==> src/rtl/router_ctrl_fsm.sv <==
// Purpose: packet-routing controller for a 1xNUM_PORTS router; latches the header destination and
//          sequences header/payload/parity writes into that channel's FIFO.
// Latency: header accepted at edge N -> lfd_state in cycle N+1, ld_state in cycle N+2.
// Backpressure: busy stalls the source while waiting/loading; full FIFO parks in FIFO_FULL_STATE.
// Ports:
//   clock, resetn                                  - clock, synchronous active-low reset
//   pkt_valid, data_in                             - source valid and header address bits
//   fifo_empty_vec/fifo_full_vec/soft_reset_vec    - per-channel status from FIFO bank/synchroniser
//   parity_done, low_packet_valid                  - strobes from the register block
//   dest_sel                                       - latched destination channel
//   detect_add..drop_state, write_enb_reg, busy    - Moore decodes of the present state
//   fifo_full                                      - full flag of the selected channel
// Option: define ROUTER_CTRL_WAIT_TIMEOUT_EN to abandon WAIT_TILL_EMPTY after WAIT_MAX cycles.
module router_ctrl_fsm #(
  parameter int NUM_PORTS = 3,
  parameter int ADDR_W    = 2,
  parameter int WAIT_MAX  = 30
) (
  input  logic                 clock,
  input  logic                 resetn,
  input  logic                 pkt_valid,
  input  logic [ADDR_W-1:0]    data_in,
  input  logic [NUM_PORTS-1:0] fifo_empty_vec,
  input  logic [NUM_PORTS-1:0] fifo_full_vec,
  input  logic [NUM_PORTS-1:0] soft_reset_vec,
  input  logic                 parity_done,
  input  logic                 low_packet_valid,
  output logic [ADDR_W-1:0]    dest_sel,
  output logic                 detect_add,
  output logic                 lfd_state,
  output logic                 ld_state,
  output logic                 laf_state,
  output logic                 full_state,
  output logic                 rst_int_reg,
  output logic                 drop_state,
  output logic                 write_enb_reg,
  output logic                 busy,
  output logic                 fifo_full
);

  localparam int SEL_N = 1 << ADDR_W;
  localparam logic [ADDR_W:0] PORTS_LIM = (ADDR_W+1)'(NUM_PORTS);

  typedef enum logic [3:0] {
    DECODE_ADDRESS     = 4'd0,
    LOAD_FIRST_DATA    = 4'd1,
    WAIT_TILL_EMPTY    = 4'd2,
    LOAD_DATA          = 4'd3,
    LOAD_PARITY        = 4'd4,
    FIFO_FULL_STATE    = 4'd5,
    LOAD_AFTER_FULL    = 4'd6,
    CHECK_PARITY_ERROR = 4'd7,
    DROP_PACKET        = 4'd8
  } state_e;

  state_e            state_q, state_d;
  logic [ADDR_W-1:0] dest_q, dest_d;

  // Status vectors widened to the full address space so any address indexes a real bit;
  // the padding bits are never selected because out-of-range headers go to DROP_PACKET.
  logic [SEL_N-1:0] empty_ext, full_ext, srst_ext;

  always_comb begin
    empty_ext = '0;
    full_ext  = '0;
    srst_ext  = '0;
    empty_ext[NUM_PORTS-1:0] = fifo_empty_vec;
    full_ext[NUM_PORTS-1:0]  = fifo_full_vec;
    srst_ext[NUM_PORTS-1:0]  = soft_reset_vec;
  end

  logic hdr_in_range;
  logic wait_expired;

  assign hdr_in_range = ({1'b0, data_in} < PORTS_LIM);
  assign fifo_full    = full_ext[dest_q];

`ifdef ROUTER_CTRL_WAIT_TIMEOUT_EN
  localparam int CNT_W = $clog2(WAIT_MAX + 1);
  localparam logic [CNT_W-1:0] CNT_LAST = CNT_W'(WAIT_MAX - 1);

  // cnt_q holds (WAIT cycles already spent); it reads WAIT_MAX-1 on the WAIT_MAX-th cycle.
  logic [CNT_W-1:0] cnt_q, cnt_d;

  assign wait_expired = (cnt_q == CNT_LAST);

  always_comb begin
    cnt_d = cnt_q;
    if (state_q == WAIT_TILL_EMPTY) cnt_d = cnt_q + CNT_W'(1);
    if (state_d == WAIT_TILL_EMPTY && state_q != WAIT_TILL_EMPTY) cnt_d = '0;
  end

  always_ff @(posedge clock) begin
    if (!resetn) cnt_q <= '0;
    else         cnt_q <= cnt_d;
  end
`else
  logic unused_wait_max;
  assign unused_wait_max = ^WAIT_MAX;
  assign wait_expired    = 1'b0;
`endif

  always_comb begin
    state_d = state_q;
    dest_d  = dest_q;
    unique case (state_q)
      DECODE_ADDRESS: begin
        if (pkt_valid) begin
          if (!hdr_in_range) begin
            state_d = DROP_PACKET;
          end else begin
            dest_d  = data_in;
            state_d = empty_ext[data_in] ? LOAD_FIRST_DATA : WAIT_TILL_EMPTY;
          end
        end
      end
      LOAD_FIRST_DATA: state_d = LOAD_DATA;
      WAIT_TILL_EMPTY: begin
        // Empty on the last allowed cycle still wins over the timeout.
        if (empty_ext[dest_q])  state_d = LOAD_FIRST_DATA;
        else if (wait_expired)  state_d = DROP_PACKET;
      end
      LOAD_DATA: begin
        if (fifo_full)       state_d = FIFO_FULL_STATE;
        else if (!pkt_valid) state_d = LOAD_PARITY;
      end
      LOAD_PARITY:     state_d = CHECK_PARITY_ERROR;
      FIFO_FULL_STATE: if (!fifo_full) state_d = LOAD_AFTER_FULL;
      LOAD_AFTER_FULL: begin
        if (parity_done)           state_d = DECODE_ADDRESS;
        else if (low_packet_valid) state_d = LOAD_PARITY;
        else                       state_d = LOAD_DATA;
      end
      CHECK_PARITY_ERROR: state_d = fifo_full ? FIFO_FULL_STATE : DECODE_ADDRESS;
      DROP_PACKET:        if (!pkt_valid) state_d = DECODE_ADDRESS;
      default:            state_d = DECODE_ADDRESS;
    endcase

    // Soft reset of the selected channel aborts the packet; idle decode ignores it.
    if (state_q != DECODE_ADDRESS && srst_ext[dest_q]) state_d = DECODE_ADDRESS;
  end

  always_ff @(posedge clock) begin
    if (!resetn) begin
      state_q <= DECODE_ADDRESS;
      dest_q  <= '0;
    end else begin
      state_q <= state_d;
      dest_q  <= dest_d;
    end
  end

  assign dest_sel      = dest_q;
  assign detect_add    = (state_q == DECODE_ADDRESS);
  assign lfd_state     = (state_q == LOAD_FIRST_DATA);
  assign ld_state      = (state_q == LOAD_DATA);
  assign laf_state     = (state_q == LOAD_AFTER_FULL);
  assign full_state    = (state_q == FIFO_FULL_STATE);
  assign rst_int_reg   = (state_q == CHECK_PARITY_ERROR);
  assign drop_state    = (state_q == DROP_PACKET);
  assign write_enb_reg = (state_q == LOAD_DATA) || (state_q == LOAD_PARITY) ||
                         (state_q == LOAD_AFTER_FULL);
  // busy stays low in DROP_PACKET so the source can drain the discarded packet.
  assign busy          = (state_q == LOAD_FIRST_DATA) || (state_q == WAIT_TILL_EMPTY) ||
                         (state_q == LOAD_PARITY) || (state_q == FIFO_FULL_STATE) ||
                         (state_q == LOAD_AFTER_FULL) || (state_q == CHECK_PARITY_ERROR);

endmodule
==> config.mk <==
export PLATFORM = ihp-sg13g2
export DESIGN_NAME = router_ctrl_fsm
export DESIGN_NICKNAME = d
export VERILOG_FILES = /design/src/rtl/router_ctrl_fsm.sv
export SDC_FILE = /design/constraint.sdc
export NUM_CORES = 1
export LEC_CHECK = 0
export ABC_AREA = 1
export BUFFER_PORTS_ARGS = -buffer_cell sg13g2_buf_2
export CORE_AREA = 20 20 83 86
export CTS_CLUSTER_SIZE = 6
export DETAILED_ROUTE_END_ITERATION = 10
export DIE_AREA = 0 0 103 106
export PLACE_DENSITY_LB_ADDON = 0.2
export SETUP_SLACK_MARGIN = 0.3
export SLEW_MARGIN = 20
export SYNTH_ARGS = -nofsm -noshare
export SYNTH_HDL_FRONTEND = slang
export SYNTH_SLANG_ARGS = --single-unit
==> constraint.sdc <==
create_clock -name clock -period 1.4 [get_ports clock]
set_clock_uncertainty 0.1 [all_clocks]
set_input_delay 0.28 -clock clock [delete_from_list [all_inputs] [get_ports clock]]
set_output_delay 0.28 -clock clock [all_outputs]
set_load 0.005 [all_outputs]
==> results of run 1 <==
## registers in the layout (all words and copies together), names as in the netlist
name      cells
dest_sel      2
state_q       4
## per-layer routing
layer / routed length [um] / vias to the layer above / track usage (%)
Metal1: - / 481 / -
Metal2: 2000 / 355 / 12.7
Metal3: 1250 / 19 / 5.60
Metal4: 74 / 0 / 0
Metal5: 0 / - / 0
## logic make-up (layout without fill, tap and decap cells)
| kind of cell | Yosys count | count (layout) | synth area share (%) |
|---|---|---|---|
| buf+inv | 21 | 76 | 11.1 |
| flops | 6 | 6 | 24.4 |
| compound gates | 13 | 13 | 10.2 |
| simple gates | 76 | 76 | 53.7 |
| other cells | 1 | 6 | 0.602 |
## layout make-up
| type | instances | area share, % |
|---|---|---|
| Timing Repair Buffer | 52 | 25.4 |
| Clock buffer | 3 | 1.54 |
| Inverter | 21 | 7.57 |
| Multi-Input combinational cell | 89 | 45.9 |
| Tie cell | 6 | 2.46 |
| Sequential cell | 6 | 17.2 |
## cells in the mapped netlist
cell / instances / area share (%)
nor3_1: 2 / 1.5
inv_4: 2 / 1.8
nor2b_1: 5 / 3.8
nand2b_1: 4 / 3.0
nand2_2: 6 / 5.4
a21oi_1: 7 / 5.3
inv_1: 14 / 6.3
a21oi_2: 1 / 1.2
dfrbpq_1: 6 / 24
tiehi: 1 / 0.60
nand4_1: 1 / 0.90
nor2_1: 18 / 11
o21ai_1: 5 / 3.8
nor2_2: 8 / 7.2
nand2_1: 20 / 12
inv_2: 5 / 3.0
nand3_1: 12 / 9.0
## report_power, final
group	internal (mW)	switching, mW
combinational	0.381	0.464
sequential	0.328	0.0538
clock	0.0420	0.0384
## how the worst min path moves through the flow
stage / start / endpoint / slack (ns) / cells after the start
2_1_floorplan: state_q[2] / state_q[2] / 0.21 / 2
3_3_place_gp: state_q[2] / state_q[2] / 0.23 / 2
3_5_place_dp: state_q[2] / state_q[2] / 0.24 / 2
4_1_cts: resetn / dest_sel[1] / 0.20 / 3
5_1_grt: resetn / dest_sel[0] / 0.22 / 3
6_report: resetn / dest_sel[0] / 0.21 / 3
## metrics by stage
stage,cells,utilization (%)
3_5_place_dp,149,39.4
6_report,177,47.0
5_1_grt,177,47.0
2_1_floorplan,122,-
4_1_cts,171,44.7
3_3_place_gp,149,39.4
## worst max-delay path, stage by stage (launching register included)
cell and delay, ns:
dfrbpq_2 0.21, inv_2 0.04, nor2_2 0.07, inv_2 0.05, nor2_2 0.07, nand2_2 0.06
buf_2 0.08, a21oi_2 0.07, nor2_2 0.08, nand2_2 0.07, inv_2 0.04, nor2_2 0.06
nor2_2 0.04
## placed cells by master (no fill, tap or decap), drive strengths merged
cell type,count
nor3,2
a21oi,8
buf,55
nand2b,4
nor2b,5
tiehi,6
inv,21
nand4,1
o21ai,5
nand3,12
nor2,26
nand2,26
dfrbpq,6
## timing repair
item | CTS | global route
pin swaps | 11 | 13
gates resized for setup | 12 | 10
setup buffers | 19 | 6
endpoints found under the setup margin | 16 | 16
==> flow_summary.toml, run 1 <==
[finish]
syn2layout_area_growth_pct = 46.9
design_area_um2 = 1770
seq_area_um2 = 305
fill_cells = 265
insertedDiodeCount = 0
multi_input_area_um2 = 813
nets = 195
drive_gt1_share_pct = 41.8

[timing]
hold_viol_final = 0
setup_viol = 0
hold-worst-slack_ns = 0.214
drv_slew = 0
period_minus_slack_ns = 1.15
layout_setup_ws_ns = 0.246
tightest_slew_ns = 0.188
rsz0062_at_grt = "true"
maxSlewHeadroom_pct = 92.5
fin_crit_sh_pct = 82.4
fmax_mhz = 867
drv_fanout = 0
setup_tns_ns = 0

[global_route]
overflow = 0
grt_pass1_wl_um = 5100
track_usage_pct = 4.31
grt_start_max_net_pins = 7
grt_antenna_before_repair = 0
grt_pass1_vias = 845

[die]
core_area_um2 = 3770
tap_cells = 0
std_cell_rows = 16
die_width_um = 103
start_util_pct = 32.0
io_pins = 28
die_h_um = 106
die_area_um2 = 10900

[critical_path]
rr_worst_depth = 12
cp-endpoint = "state_q[2]"
crit_arrival_ns = 1.09
critPathLaunch = "state_q[2]"
r2r_start = "state_q[2]"
r2r_slack_ns = 0.25
setup.worst_path.class = "reg2reg"
critPathRequiredTime_ns = 1.33
crit_path_start_kind = "flip-flop"
path_max_fanout = 5
cp-end-kind = "flip-flop"
r2r-end = "state_q[2]"

[yosys]
syn-cell-area_um2 = 1210
syn_avg_cell_area_um2 = 10.3
yosysWarnings = 1
ys_types = 17
synth-seq-cells = 6
ys_seq_area_share_pct = 24.4
netlist_instances = 117

[detailed_routing]
antenna_left = 0
vias = 855
vias_per_cell = 4.83
wl_per_cell_um = 18.8
drtIter0Drc = 34
wl_um = 3330
drcViolationCount = 0
dr.pass1.iters = 4

[run]
max_cap_viol_count = 0

[power]
finalPower_mw = 1.31
powerDensity_nw_per_um2 = 737
power.leakage_nw = 129
ir_drop_uv = 9670

[placement]
dpl_cell_area_um2 = 1490
port_buffers = 27
place_ws_ns = 0.217
gp_congestion = 0.485
dp_hpwl_um = 2470

[clock_tree]
cts_tree = "built"
ctsHtreeMaxLevel = 1
cts_buffer_depth = 2
cts_buffers = 3
cts_hold_buf = 0
cts-root-buf = "buf_2"
path_clk_slew_ns = 0.04
clkLatencyLatePin_ns = 0.14
clkSinkCount = 6

[run_status]
run_status = "completed"

[min_path]
hold_class = "in2reg"
Note: power is estimated with default switching activity, not from simulation.
==> run 2, diff against run 1 <==
ABC_AREA = 0   (was 1)
clock period = 1 ns   (was 1.4 ns; I/O delays follow)
==> run 2 against run 1 <==
  * The flow now finishes with violations (negative setup slack)
  * Clock power is 74% higher
  * Combinational power increased by 44%
  * Power increased by 40%
  * Non-clock buffer count up 41
  * Core utilization up 8.8 points
  * Flip-flop and latch count is the same
  * Critical endpoint is now state_q[1]
  * Highest routed layer unchanged
==> flow_summary.toml, run 2 <==
[run_status]
run_status = "finished with violations"
violations = "negative setup slack"

[min_path]
min_to = "dest_sel[1]"
hold_depth = 3
hp-start = "resetn"
hold_class = "in2reg"

[yosys]
ys_types = 28
ys_seq_area_share_pct = 25.4
synth-seq-cells = 6
yosysTopAreaCell = "dfrbpq_1"
netlist_instances = 93
yosysWarnings = 1
synth_commonest_cells = "nand2_1 (8), nand2b_1 (8), inv_1 (7), nor2b_1 (7), o21ai_1 (7)"
ys.flop_type = "dfrbpq_1"
syn-cell-area_um2 = 1160
yosys-top-cells-area = "dfrbpq_1 (25%), nand2b_1 (6.3%), nor2b_1 (5.5%)"
synth_top_area_share_pct = 25.4
syn_avg_cell_area_um2 = 12.4

[clock_tree]
cts-root-buf = "buf_2"
cts_buffer_depth = 2
clkSinkCount = 6
path_clk_slew_ns = 0.06
ctsHtreeMaxLevel = 1
cts_buffers = 3
clkLatencyLatePin_ns = 0.16
cts_tree = "built"

[detailed_routing]
vias_per_cell = 5.19
drtIter0Drc = 79
wl_um = 3750
vias = 997
metal3_length_um = 1590
drcViolationCount = 0
antenna_left = 0
dr_wl_metal4_um = 120
dr.pass1.iters = 4
wl_per_cell_um = 19.5
drt-metal2-wl_um = 2030

[finish]
fill_cells = 216
drive_gt1_share_pct = 39.1
final_common_cell = "buf_1"
insertedDiodeCount = 0
largest_reg_flops = 4
nets = 209
top_register = "state_q"
syn2layout_area_growth_pct = 81.9
utilization_pct = 55.7
final_cell_mix = "buf_1 (47), buf_2 (44), nand2b_1 (8)"

[power]
pwr-share-clk_pct = 7.6
power.switching_mw = 0.650
power.leakage_nw = 120
finalPower_mw = 1.83
intPower_mw = 1.18
ir_drop_uv = 6930
p_seq_share_pct = 25.8
p_sw_share_pct = 35.6
p_comb_share_pct = 66.6
powerDensity_nw_per_um2 = 870

[critical_path]
crit_chain = "mux2_2 -> mux2_2 -> mux2_2 -> buf_1 -> a21o_1 -> and3_1"
critPathLaunch = "dest_sel[1]"
r2r_slack_ns = -0.23
cp_common_cell = "mux2_2"
crit_path_start_kind = "flip-flop"
setup.worst_path.class = "reg2reg"
r2r_start = "dest_sel[1]"
r2r-end = "state_q[1]"
rr_worst_depth = 6
path_max_fanout = 4
critPathRequiredTime_ns = 0.93
cp-end-kind = "flip-flop"
critical-path-max-stage-delay_ns = 0.20
crit_buf_inv = 1
crit_family = "multiplexers"
slowest_stage = "dfrbpq_2"
crit_arrival_ns = 1.16

[timing]
fmax_mhz = 816
drv_slew = 0
fin_crit_sh_pct = 123
drv_fanout = 0
setup_viol = 16
rsz0062_at_grt = "true"
maxSlewHeadroom_pct = 93.1
layout_setup_ws_ns = -0.225
tightest_slew_ns = 0.173
hold_viol_final = 0
period_minus_slack_ns = 1.23

[die]
tap_cells = 0
core_area_um2 = 3770
die_area_um2 = 10900
die_width_um = 103
die_h_um = 106
std_cell_rows = 16
start_util_pct = 30.6
io_pins = 28

[global_route]
track_usage_pct = 5.14
grt_start_max_net_pins = 8
grt_antenna_before_repair = 0
grt_pass1_vias = 987
overflow = 0
grt_pass1_wl_um = 6160

[placement]
port_buffers = 27
gp_congestion = 0.558
dp_hpwl_um = 2800

[run]
max_cap_viol_count = 0
==> run 2: cell types whose count changed after synthesis, moves of 6 or more <==
| cell | change |
|---|---|
| nand2_1 | -12 |
| nand3_1 | -8 |
| nand2_2 | -6 |
| nor2_1 | -12 |
| nor2_2 | -8 |
| inv_1 | -7 |
==> run 2: worst max path at each step <==
stage          cells past startpoint         end
2_1_floorplan                      5  state_q[2]
3_3_place_gp                       6  state_q[2]
3_5_place_dp                       6  state_q[2]
4_1_cts                            5  state_q[2]
5_1_grt                            5  state_q[2]
6_report                           6  state_q[1]
==> run 2: worst min-delay path, cell delays in order <==
cell and delay [ns]:
buf_2 0.08, o21ai_1 0.05, a21oi_1 0.04
==> run 2: cell families after synthesis <==
kind of cell | after synthesis | share of synthesized area, %
simple gates | 50 | 40.3
compound gates | 20 | 18.4
buf+inv | 10 | 5.97
flops | 6 | 25.4
mux | 4 | 6.75
xor+xnor | 2 | 2.51
other cells | 1 | 0.628
==> run 2: routing by layer <==
layer	share of wire [%]	global-route usage (%)
Metal4	3.2	0.138
Metal2	54	14.3
Metal5	0	0
Metal3	43	7.21
==> run 2: area by class of cell <==
cell class / count / area [um^2] / share of cell area, %
inverter: 7 / 41.7 / 1.98
tie: 6 / 43.5 / 2.07
clock buffer: 4 / 34.5 / 1.64
timing repair buffer: 93 / 838 / 39.9
sequential: 6 / 305 / 14.5
multi-input combinational: 76 / 840 / 39.9
==> run 2: what timing repair did <==
action,CTS,global route
cloned,0,0
hold endpoints to repair,0,0
gates resized for setup,18,11
hold buffers,0,0
setup buffers,14,11
pin swaps,11,13
setup endpoints to repair,18,18
==> run 2: power by group through the flow <==
stage | combinational [mW] | sequential, mW | clock [mW]
2_1_floorplan | 0.551 | 0.474 | 0
3_3_place_gp | 0.903 | 0.467 | 0
3_5_place_dp | 0.907 | 0.469 | 0
4_1_cts | 1.09 | 0.475 | 0.141
5_1_grt | 1.34 | 0.478 | 0.154
6_report | 1.22 | 0.471 | 0.140
==> run 2: per-stage QoR <==
stage               worst slack, ns  area, um^2  instances  TNS (ns)  hold slack [ns]
finish                       -0.225        2100        192     -1.91            0.130
global placement             -0.159        1770        163    -0.692            0.288
detailed placement           -0.193        1770        163    -0.822            0.290
global route                 -0.295        2100        192     -2.97            0.129
CTS                          -0.196        1980        181     -1.61            0.117
floorplan                    -0.160        1260         98    -0.493            0.187
==> run 3, diff against run 2 <==
ABC_AREA = 1   (was 0)
TNS_END_PERCENT = 5   (was not set)
==> run 3 against run 2 <==
  * The flow still finishes with violations (negative setup slack)
  * Power rose by 4.6%
  * Count of clock-buffer cells in the layout unchanged
  * Sequential share of layout area increased by 1.0 points
  * First-iteration DRC count decreased by 59%
  * Non-clock buffer count fell by 16
  * Routed wire length down 7.2%
  * Hold slack got worse by 0.0065 ns
  * Via count down 6.3%
  * Highest routed layer unchanged
==> flow_summary.toml, run 3 (same netlist as run 1, synthesis figures left out) <==
[run_status]
run_status = "finished with violations"
violations = "negative setup slack"

[global_route]
grt_pass1_wl_um = 5700
grt_pass1_vias = 974
grt_antenna_before_repair = 0
track_usage_pct = 4.70
overflow = 0
grt_start_max_net_pins = 7

[power]
power.leakage_nw = 119
powerDensity_nw_per_um2 = 974
p_seq_share_pct = 27.7
intPower_mw = 1.12
p_comb_share_pct = 65.5
ir_drop_uv = 8890
pwr-share-clk_pct = 6.8
power.switching_mw = 0.795
finalPower_mw = 1.91
p_sw_share_pct = 41.5

[clock_tree]
clkLatencyLatePin_ns = 0.15
cts_buffers = 3
cts_hold_buf = 0
cts_tree = "built"
cts-root-buf = "buf_2"
ctsHtreeMaxLevel = 1
cts_buffer_depth = 2
path_clk_slew_ns = 0.04
clkSinkCount = 6

[die]
die_area_um2 = 10900
tap_cells = 0
start_util_pct = 32.0
io_pins = 28
die_width_um = 103
die_h_um = 106
std_cell_rows = 16
core_area_um2 = 3770

[detailed_routing]
drt-metal2-wl_um = 2180
drtIter0Drc = 32
vias = 934
dr_wl_metal4_um = 63
metal3_length_um = 1230
wl_per_cell_um = 17.1
dr.pass1.iters = 4
wl_um = 3480
antenna_left = 0
drcViolationCount = 0
vias_per_cell = 4.60

[placement]
port_buffers = 27
dpl_cell_area_um2 = 1810
dp_hpwl_um = 2860
dpl.cell_count = 192
place_ws_ns = -0.117
gp_congestion = 0.488

[finish]
final_common_cell = "buf_1"
design_area_um2 = 1960
final-instance-count-excl-fill = 203
drive_gt1_share_pct = 37.4
insertedDiodeCount = 0
multi_input_area_um2 = 811
syn2layout_area_growth_pct = 62.7
largest_reg_flops = 4
nets = 220
top_register = "state_q"
final_cell_mix = "buf_1 (44), buf_2 (36), nor2_1 (16)"
fill_cells = 259
seq_area_um2 = 305

[critical_path]
cp-end-kind = "output pin"
setup.worst_path.class = "reg2out"
crit_path_start_kind = "flip-flop"
crit_arrival_ns = 0.84
path_max_fanout = 5
critPathRequiredTime_ns = 0.70

[timing]
hold_viol_final = 0
layout_setup_ws_ns = -0.144
tightest_slew_ns = 0.209
maxSlewHeadroom_pct = 91.7
rsz0062_at_grt = "true"
setup_viol = 16
fmax_mhz = 874
drv_slew = 0
hold-worst-slack_ns = 0.124
drv_fanout = 0
period_minus_slack_ns = 1.14
fin_crit_sh_pct = 114

[run]
max_cap_viol_count = 0

[min_path]
hold_class = "in2reg"
==> run 3: cell count changes in the layout (fill, tap and decap cells not counted), moves of 6 or more <==
cell and change:
nand2_2 +12, nand2_1 +6, buf_2 -8, inv_1 +9
nor2_2 +6, nand3_1 +8, nor2_1 +14
==> run 3: worst max-delay path, stage by stage, from the launching register on <==
cell and delay (ns):
dfrbpq_2 0.23, buf_2 0.09, nand2_2 0.06, buf_2 0.10
nor2_2 0.08, buf_1 0.08, buf_2 0.07
==> run 3: stage by stage <==
stage,utilization [%],setup TNS [ns]
4_1_cts,49.9,-1.44
6_report,52.0,-1.62
3_3_place_gp,48.0,-0.315
5_1_grt,52.0,-2.91
3_5_place_dp,48.0,-0.398
2_1_floorplan,-,0
==> run 3: power by group through the flow <==
stage | clock (mW) | combinational, mW | sequential [mW]
floorplan | 0 | 0.647 | 0.525
global placement | 0 | 1.12 | 0.528
detailed placement | 0 | 1.13 | 0.532
CTS | 0.130 | 1.16 | 0.531
global route | 0.142 | 1.43 | 0.538
finish | 0.130 | 1.25 | 0.530
==> run 3: final cells by class <==
| type | count | share of cell area, % |
|---|---|---|
| multi-input cells | 89 | 41.3 |
| inverters | 21 | 6.84 |
| clock buffers | 4 | 1.76 |
| repair buffers | 77 | 32.3 |
| tie cells | 6 | 2.22 |
| flip-flops and latches | 6 | 15.5 |
==> run 3: routing by layer <==
metal	global-route usage (%)	up-vias	share of wire, %
Metal5	0	-	0
Metal4	0	0	1.8
Metal3	6.06	15	35
Metal2	14.0	386	63
Metal1	-	533	-
==> run 3: worst paths after layout <==
check	start	to	slack (ns)	cells past startpoint
max	state_q[1]	rst_int_reg	-0.14	6
max reg2reg	state_q[2]	state_q[1]	-0.13	12
min	resetn	dest_sel[0]	0.12	3
min reg2reg	state_q[2]	state_q[2]	0.29	3
==> run 3: timing repair <==
| action | CTS | global route |
|---|---|---|
| setup buffers | 3 | 4 |
| pin swaps | 4 | 8 |
| gates resized for setup | 6 | 13 |
| endpoints found under the setup margin | 18 | 18 |
